`src/rtl/memory_arbiter.sv`:
```
// memory_arbiter: shares one single-port synchronous memory between an
// instruction-fetch port and a load/store port. Each access takes three
// cycles (IDLE -> ISSUE -> CAPTURE). On contention the two requesters
// alternate, so neither can be starved.
module memory_arbiter #(
    parameter int ADDR_WIDTH = 8,
    parameter int DATA_WIDTH = 16
) (
    input  logic                  clock,
    input  logic                  reset,
    // instruction-fetch port
    input  logic                  fetchReq,
    input  logic [ADDR_WIDTH-1:0] fetchAddress,
    output logic                  fetchReady,
    output logic [DATA_WIDTH-1:0] fetchData,
    // load/store port
    input  logic                  dataReq,
    input  logic                  dataWrite,
    input  logic [ADDR_WIDTH-1:0] dataAddress,
    input  logic [DATA_WIDTH-1:0] dataWriteData,
    output logic                  dataReady,
    output logic [DATA_WIDTH-1:0] dataReadData,
    // memory side
    output logic                  memEnable,
    output logic                  memWriteEnable,
    output logic [ADDR_WIDTH-1:0] memAddress,
    output logic [DATA_WIDTH-1:0] memWriteData,
    input  logic [DATA_WIDTH-1:0] memReadData,
    // status
    output logic                  busy
);

    typedef enum logic [1:0] {
        IDLE    = 2'd0,
        ISSUE   = 2'd1,
        CAPTURE = 2'd2
    } state_t;

    // Requester identifiers, used for both the current grant and lastGrant.
    localparam logic GRANT_FETCH = 1'b0;
    localparam logic GRANT_DATA  = 1'b1;

    state_t state;
    logic   lastGrant;    // requester granted most recently
    logic   grantData;    // current access belongs to the data port
    logic   grantWrite;   // current access is a store
    logic   anyReq;
    logic   pickData;

    // Winner selection: a lone requester always wins; on contention the
    // requester that was not granted last wins. dataWrite is ignored here,
    // so it has no effect while dataReq is low.
    always_comb begin
        anyReq   = fetchReq | dataReq;
        pickData = dataReq & (~fetchReq | (lastGrant == GRANT_FETCH));
    end

    // Access sequencer: every output is a register updated here, and
    // reset takes priority over any request seen in the same cycle.
    always_ff @(posedge clock) begin
        if (reset) begin
            state          <= IDLE;
            lastGrant      <= GRANT_DATA;
            grantData      <= GRANT_FETCH;
            grantWrite     <= 1'b0;
            busy           <= 1'b0;
            memEnable      <= 1'b0;
            memWriteEnable <= 1'b0;
            memAddress     <= '0;
            memWriteData   <= '0;
            fetchReady     <= 1'b0;
            fetchData      <= '0;
            dataReady      <= 1'b0;
            dataReadData   <= '0;
        end else begin
            // Ready outputs are single-cycle pulses.
            fetchReady <= 1'b0;
            dataReady  <= 1'b0;
            case (state)
                IDLE: begin
                    if (anyReq) begin
                        state      <= ISSUE;
                        busy       <= 1'b1;
                        memEnable  <= 1'b1;
                        grantData  <= pickData;
                        lastGrant  <= pickData;
                        if (pickData) begin
                            memAddress     <= dataAddress;
                            memWriteEnable <= dataWrite;
                            grantWrite     <= dataWrite;
                            if (dataWrite) begin
                                memWriteData <= dataWriteData;
                            end
                        end else begin
                            memAddress     <= fetchAddress;
                            memWriteEnable <= 1'b0;
                            grantWrite     <= 1'b0;
                        end
                    end else begin
                        memEnable      <= 1'b0;
                        memWriteEnable <= 1'b0;
                    end
                end
                ISSUE: begin
                    // Memory performs the access on this edge; the enable
                    // therefore lasts exactly one cycle per grant.
                    state          <= CAPTURE;
                    memEnable      <= 1'b0;
                    memWriteEnable <= 1'b0;
                end
                CAPTURE: begin
                    // Read data became valid after the previous edge.
                    state <= IDLE;
                    busy  <= 1'b0;
                    if (grantData == GRANT_DATA) begin
                        dataReady <= 1'b1;
                        if (!grantWrite) begin
                            dataReadData <= memReadData;
                        end
                    end else begin
                        fetchReady <= 1'b1;
                        fetchData  <= memReadData;
                    end
                end
                default: begin
                    state          <= IDLE;
                    busy           <= 1'b0;
                    memEnable      <= 1'b0;
                    memWriteEnable <= 1'b0;
                end
            endcase
        end
    end

endmodule

```
`config.mk`:
```
export PLATFORM = asap7
export DESIGN_NAME = memory_arbiter
export DESIGN_NICKNAME = d
export VERILOG_FILES = /design/src/rtl/memory_arbiter.sv
export SDC_FILE = /design/constraint.sdc
export NUM_CORES = 1
export LEC_CHECK = 0
export ABC_AREA = 1
export BUFFER_PORTS_ARGS = -buffer_cell BUFx2_ASAP7_75t_R
export CAP_MARGIN = 25
export CELL_PAD_IN_SITES_DETAIL_PLACEMENT = 1
export CELL_PAD_IN_SITES_GLOBAL_PLACEMENT = 1
export CORE_ASPECT_RATIO = 1.5
export CORE_UTILIZATION = 44
export CORNER = BC
export CTS_BUF_LIST = BUFx4_ASAP7_75t_R BUFx8_ASAP7_75t_R
export CTS_CLUSTER_SIZE = 12
export DETAILED_ROUTE_END_ITERATION = 8
export GPL_TIMING_DRIVEN = 1
export PLACE_DENSITY_LB_ADDON = 0.25
export SYNTH_ARGS = -nofsm -noshare
export SYNTH_HDL_FRONTEND = slang
export SYNTH_SLANG_ARGS = --single-unit
```
`constraint.sdc`:
```
# times in ps, capacitances in fF
create_clock -name clock -period 370 [get_ports clock]
set_input_delay 55.5 -clock clock [delete_from_list [all_inputs] [get_ports clock]]
set_output_delay 55.5 -clock clock [all_outputs]
set_load 5 [all_outputs]
```
# Word-level counts from Yosys, hierarchy flattened
# Cells that the tools add are included.
# classes
n_eq_ne,3
n_mux,12
n_bitwise,9
n_reduce_logical,7
# op_table
operator,n
8-bit 2-to-1 mux,1
1-bit 2-to-1 mux,6
1-bit NOT,6
1-bit one-hot mux with 2 select lines,3
2-bit AND reduction,3
2-bit one-hot mux with 2 select lines,1
4-bit AND reduction,1
3-bit AND reduction,1
2-bit by 1-bit == test with 1-bit output (second input constant),1
2-bit == test (second input constant),1
2-bit logical NOT,1
2-bit 2-to-1 mux,1
2-bit inequality test (second input constant),1
1-bit bitwise OR,2
2-bit OR reduction,1
1-bit bitwise AND,1
# word_totals
register_bits,66
input_bits,53
out_inout_bits,61
wordCells,44

# Longest topological paths before layout
# Gate-level depths: netlist of run 1.
# logic_depth
ltp_word,6
ltp_mapped,6
mapped_depth_nobuf,5

# Least setup slack after synthesis of run 1
# OpenSTA, ideal clock, no wires.
# synth_path
path_kind,input -> register
from,input port fetchReq
to,register memWriteData[10]
setup_ps,11.6
t_arrival_ps,171.7
t_required_ps,358.4
slack_ps,186.7
cell_stages,6
path_buffers,1
cell_sequence,INVx2 > OAI21x1 > NOR2x2 > BUFx12f > NAND3x1 > AOI21x1
# synth_via
elab_chain_cells,4
word_cells_on_any_way,5
cone_classes,bitwise (4); reduce/logical (1)
# synth_lines
element,line,text
start: declaration,12,"input logic fetchReq,"
1-bit NOT,55,pickData = dataReq & (~fetchReq | (lastGrant == GRANT_FETCH));
1-bit bitwise OR,55,
1-bit bitwise AND,55,
4-bit AND reduction (no line) *,--,
end signal: assignment,92,memWriteData <= dataWriteData;
end: declaration,27,"output logic [DATA_WIDTH-1:0] memWriteData,"
# Every way passes the cells marked *; elsewhere a longest branch is shown, timed or not.
# A chain may end at the register's enable or synchronous reset.

# Final worst setup path of run 1
# layout_path
from,register state[1]
to,register memAddress[4]
# layout_via
elab_chain_cells,2
# layout_lines
element,line,text
start: declaration,43,state_t state;
start signal: assignment,62,state <= IDLE;
start signal: assignment,82,state <= ISSUE;
start signal: assignment,107,state <= CAPTURE;
2-bit logical NOT,79,case (state)
2-bit AND reduction (no line),--,
end signal: assignment,88,memAddress <= dataAddress;
end signal: assignment,95,memAddress <= fetchAddress;
end: declaration,26,"output logic [ADDR_WIDTH-1:0] memAddress,"
# Every way passes these cells.

==> impl_metrics.toml, run 1 <==
[run_status]
run_status = "complete, no violations"

[cells_and_area]
drive_above_1_share_pct = 34.6
fill_cells = 732
n_antenna_cell = 0
mostFrequentLayoutCells = "113 x BUFx2, 70 x INVx1, 66 x DFFHQNx1, 57 x AOI21x1, 31 x OAI21x1"
nets = 489
final_common_cell = "BUFx2"
syn_to_final_growth_pct = 23.9

[sta]
setup_slack_ps = 150
tightest_slew_ps = 148
setup-violations-final = 0
fmax_mhz = 4550
post-route-min-period_ps = 220
slew_viol_final = 0
rsz0062_at_grt = "no"
skew_ps = 2.19
tns_ps = 0
hold_viol = 0
maxSlewHeadroom_pct = 53.6
finalCritPeriodShare_pct = 59.3

[worst_setup_path]
r2r_slack_ps = 150
rr_worst_depth = 5
cp-end-kind = "register"
critPathMaxFanout = 12
critPathTopFamily = "simple AND/OR/NAND/NOR gates"
crit_arrival_ps = 255
critPathMaxStageDelay_ps = 61
cpMaxStageDelayCell = "INVx1"
cp_num_buf_inv = 1
path_common_cell = "AOI21x1"
r2r-start = "state[1]"
cp-start-kind = "register"
critPathKind = "register to register"
r2r-end = "memAddress[4]"
worstPathRequired_ps = 405
crit_chain = "NAND2x1, NOR2x1, INVx1, AOI21x1, AOI21x1"

[floorplan]
die_area_sq_um = 146
start_util_pct = 44.7
die_w_um = 10.2
die_h_um = 14.3
rows = 45
core_region_area_sq_um = 99.1
io_pins = 114

[clocking]
cts_tree = "built"
clock-sinks = 66
cts_max_level = 3
root_buffer = "BUFx4"
cts_inserted_buffers = 9
cts_setup_buffers = 0
clkTransAtPathRegs_ps = 15
clock_latency_ps = 45
hold_buffers = 0
cts_buffer_depth = 2
ctsResizeCount = 0

[min_path]
whs_path_depth = 3
holdPathEnd = "memAddress[6]"
hold_start = "dataAddress[6]"
hp-class = "input pin to register"

[global_route]
gr-total-overflow = 0
grt_start_max_net_pins = 34
grt_util_all_layers_pct = 7.64
grt_pass1_wl_mm = 1.42
grt_pass1_vias = 3213

[placement]
place.gp.congestion = 0.516
numPortBuffers = 113
dp_hpwl_um = 674
place_ws_ps = 135

[route]
route.detailed.drc = 0
wl_per_cell_um = 1.61
m3RoutedLength_um = 413
first_pass_iters = 2
drt_iter0_markers = 32
wl_m2_um = 280
m4_length_um = 81
ant_nets = 0
routed_wl_um = 849
vias_per_cell = 5.81
dr_total_vias = 3064

[pwr]
p_clk_share_pct = 29.8
p_seq_share_pct = 49.4
combPwrFrac_pct = 20.8
power_density_nw_per_um2 = 11000
power_leakage_nw = 30.4
swShare_pct = 29.3
peakVddDrop_mv = 2.91
power_switching_uw = 176
p_int_uw = 426

[synth]
syn_inst = 327
yosysWarnings = 1
syn_area_per_cell_sq_um = 0.136
synth_nets = 380
synth-seq-area-share_pct = 43.4
synth_area_sq_um = 44.3
synth-seq-cells = 66
synth_cell_types = 22

[run]
cap_violations = 0
[final cells by class]
class | instances | area (sq um) | area share (%)
sequential | 66 | 19.2 | 35.0
tap | 90 | 2.62 | 4.78
clock buffer | 12 | 1.44 | 2.63
timing repair buffer | 117 | 8.59 | 15.6
multi-input combinational | 171 | 19.9 | 36.3
inverter | 71 | 3.12 | 5.68
[worst reg2reg max path, delay by kind of cell, from the launching register on]
| kind | cells | stage delay [ps] |
|---|---|---|
| buf+inv | 1 | 63 |
| simple gates | 2 | 72 |
| flops | 1 | 47 |
| compound gates | 2 | 30 |
[power by group through the flow]
stage / clock [mW] / combinational (mW) / sequential [mW]
3_3_place_gp: 0 / 0.125 / 0.306
6_report: 0.179 / 0.125 / 0.297
4_1_cts: 0.182 / 0.126 / 0.297
2_1_floorplan: 0 / 0.0949 / 0.306
5_1_grt: 0.189 / 0.131 / 0.298
3_5_place_dp: 0 / 0.126 / 0.306
[state kept, by name (all words and copies together), names as in the netlist]
signal / cells
dataReadData: 16
fetchData: 16
memWriteData: 16
memAddress: 8
state: 2
busy: 1
dataReady: 1
fetchReady: 1
grantData: 1
grantWrite: 1
lastGrant: 1
memEnable: 1
memWriteEnable: 1
[kinds of logic after synthesis]
group	after synthesis	synth area share (%)
AOI/OAI and AO/OA	119	31.8
and+or+nand+nor	52	13.2
buffers and inverters	90	11.6
DFF	66	43.4
[metal layers]
layer  vias to the layer above  track usage (%)  share of wire (%)
M1                        1255                -                  -
M2                        1566             13.9                 33
M3                         161             15.1                 49
M4                          80             3.53                9.5
M5                           2             4.96                8.7
M6                           0                0                  0
M7                           -                0                  0
[cell usage after synthesis, drive strengths merged]
| cell | instances | area, sq um |
|---|---|---|
| AND2 | 1 | 0.0875 |
| AND3 | 2 | 0.175 |
| AO21 | 3 | 0.262 |
| AOI21 | 57 | 6.65 |
| AOI211 | 9 | 1.57 |
| BUF | 19 | 2.04 |
| DFFHQN | 66 | 19.2 |
| INV | 71 | 3.12 |
| NAND2 | 16 | 1.46 |
| NAND3 | 16 | 2.57 |
| NOR2 | 17 | 1.55 |
| OA21 | 18 | 1.84 |
| OAI21 | 31 | 3.62 |
| OAI22 | 1 | 0.146 |
[worst max-delay path by stage]
stage	from	end	slack, ps	depth (start not counted)
detailed placement	dataWrite	memWriteData[4]	135	4
global route	state[1]	memAddress[4]	138	5
floorplan	fetchReq	memWriteData[10]	187	6
finish	state[1]	memAddress[4]	150	5
global placement	dataWrite	memWriteData[4]	137	4
CTS	state[1]	memAddress[0]	150	5
[stage by stage]
step | total power [mW] | instance area (sq um) | util (%) | hold WS [ps] | instances
final | 0.602 | 54.9 | 55.5 | 24.6 | 527
after global routing | 0.618 | 54.9 | 55.5 | 22.7 | 527
after CTS | 0.606 | 54.9 | 55.5 | 23.7 | 527
after detailed placement | 0.432 | 53.5 | 54.0 | 36.1 | 515
after global placement | 0.431 | 53.5 | 54.0 | 36.0 | 515
after floorplan | 0.400 | 44.3 | - | 35.2 | 327
No activity file was read; power rests on OpenSTA's default activity.
==> run 2, diff against run 1 <==
--- a/config.mk
+++ b/config.mk
@@ -11,7 +11,7 @@
 export CELL_PAD_IN_SITES_DETAIL_PLACEMENT = 1
 export CELL_PAD_IN_SITES_GLOBAL_PLACEMENT = 1
 export CORE_ASPECT_RATIO = 1.5
-export CORE_UTILIZATION = 44
+export CORE_UTILIZATION = 37
 export CORNER = BC
 export CTS_BUF_LIST = BUFx4_ASAP7_75t_R BUFx8_ASAP7_75t_R
 export CTS_CLUSTER_SIZE = 12
==> constraint.sdc (replaced) <==
# times in ps, capacitances in fF
create_clock -name clock -period 190 [get_ports clock]
set_input_delay 28.5 -clock clock [delete_from_list [all_inputs] [get_ports clock]]
set_output_delay 28.5 -clock clock [all_outputs]
set_load 5 [all_outputs]
==> run 2 against run 1 <==
  * Via count increased by 5.7%
  * Largest power group unchanged
  * Global-route usage decreased by 0.25 points
  * Combinational power grew 120%
  * Maximum frequency rose by 33%
  * Clock-buffer cell count increased by 2
  * Sequential power rose by 95%
==> impl_metrics.toml, run 2 (synthesis gave the netlist of run 1 again) <==
[global_route]
use_m2_pct = 13.5
grt_pass1_vias = 3505
grt_pass1_wl_mm = 1.61
grt-busiest-layer = "M3"
grt_start_max_net_pins = 46
use_m4_pct = 2.88
gr-total-overflow = 0
grt_util_all_layers_pct = 7.39
grtUsagem3_pct = 15.4

[route]
vias_per_cell = 5.43
drt_iter0_markers = 62
route.detailed.drc = 0
dr_total_vias = 3239
wl_per_cell_um = 1.60
first_pass_iters = 3
ant_nets = 0
routed_wl_um = 951

[sta]
slew_viol_final = 0
post-route-min-period_ps = 165
rsz0062_at_grt = "no"
finalCritPeriodShare_pct = 86.7
setup-violations-final = 0
tightest_slew_ps = 93.2
hold_viol = 0
fmax_mhz = 6070
tns_ps = 0
maxSlewHeadroom_pct = 70.9
skew_ps = 2.31

[pwr]
power_leakage_nw = 33.7
power_switching_uw = 368
peakVddDrop_mv = 5.57
p_seq_share_pct = 46.6
swShare_pct = 29.7
p_clk_share_pct = 30.9
combPwrFrac_pct = 22.5
power_density_nw_per_um2 = 20700
p_int_uw = 872

[placement]
place.gp.congestion = 0.514
dp_hpwl_um = 709
numPortBuffers = 113

[worst_setup_path]
r2r-start = "state[1]"
critPathKind = "register to register"
crit_arrival_ps = 203
r2r_slack_ps = 25
critPathMaxFanout = 10
r2r-end = "memAddress[0]"
cp-start-kind = "register"
rr_worst_depth = 7
cp-end-kind = "register"
worstPathRequired_ps = 228

[floorplan]
die_area_sq_um = 168
core_region_area_sq_um = 118
die_w_um = 10.9
io_pins = 114
start_util_pct = 37.6
rows = 49
die_h_um = 15.4

[cells_and_area]
post-route-util_pct = 50.9
nets = 546
syn_to_final_growth_pct = 35.3
mostFrequentLayoutCells = "161 x BUFx2, 70 x INVx1, 66 x DFFHQNx1, 57 x AOI21x1, 31 x OAI21x1"
final_common_cell = "BUFx2"
n_antenna_cell = 0
top_regs = "dataReadData: 16 flops, fetchData: 16 flops, memWriteData: 16 flops"
drive_above_1_share_pct = 42.6
fill_cells = 861

[run_status]
run_status = "complete, no violations"

[min_path]
whs_path_depth = 4
holdPathEnd = "fetchData[10]"
hp-class = "input pin to register"
hold_start = "memReadData[10]"

[run]
cap_violations = 0

[clocking]
cts_tree = "built"
cts_max_level = 3
cts_setup_buffers = 0
root_buffer = "BUFx4"
clock-sinks = 66
clkTransAtPathRegs_ps = 15
cts_inserted_buffers = 9
cts_buffer_depth = 2
clock_latency_ps = 45
## run 2: cell types whose count changed in the layout (fill, tap and decap cells not counted), sizes merged
cell and delta:
BUF +59, INV +2
## run 2: timing repair
item / in CTS / in global routing
hold buffers: 48 / 0
gates resized for setup: 0 / 0
endpoints found under the hold margin: 56 / 0
## run 2: cell type report
type | count | area, sq um | area share (%)
Sequential cell | 66 | 19.2 | 32.1
Tap cell | 98 | 2.86 | 4.77
Inverter | 71 | 3.12 | 5.20
Timing Repair Buffer | 174 | 13.1 | 21.9
Multi-Input combinational cell | 171 | 19.9 | 33.2
Clock buffer | 14 | 1.57 | 2.63
Clock inverter | 2 | 0.131 | 0.219
## run 2: metal layers
metal  vias up  wire length, um
M1        1373                -
M2        1630              332
M3         161              481
M4          75               68
M5           0               68
M6           0                0
M7           -                0
## run 2: power by group through the flow
stage	clock network (mW)	logic [mW]	registers, mW
2_1_floorplan	0	0.185	0.595
3_3_place_gp	0	0.254	0.596
3_5_place_dp	0	0.255	0.596
4_1_cts	0.391	0.281	0.578
5_1_grt	0.409	0.292	0.579
6_report	0.383	0.279	0.578
## run 2: critical path, stage by stage, from the launching register on
cell and delay [ps]:
DFFHQNx1 47, NAND2x1 24, NOR2x1 15, INVx1 8, BUFx3 24, AOI21x1 11, AOI21x1 9, BUFx2 14
## run 2: worst max-delay path by stage
| stage | startpoint | end | cells after the start |
|---|---|---|---|
| 2_1_floorplan | lastGrant | memWriteData[10] | 6 |
| 3_3_place_gp | state[1] | memWriteData[8] | 5 |
| 3_5_place_dp | state[1] | memWriteData[9] | 5 |
| 4_1_cts | state[1] | memAddress[6] | 7 |
| 5_1_grt | state[1] | memAddress[6] | 7 |
| 6_report | state[1] | memAddress[0] | 7 |
## run 2: per-stage QoR
step           worst slack [ps]  instance area, sq um  cells  power (mW)  hold slack [ps]
2_1_floorplan              20.0                  44.3    327       0.780             31.5
4_1_cts                    26.2                  60.0    596        1.25             8.04
3_3_place_gp               32.5                  54.7    532       0.850             35.9
5_1_grt                    16.3                  60.0    596        1.28             6.08
6_report                   25.3                  60.0    596        1.24             9.02
3_5_place_dp               30.0                  54.7    532       0.852             36.3
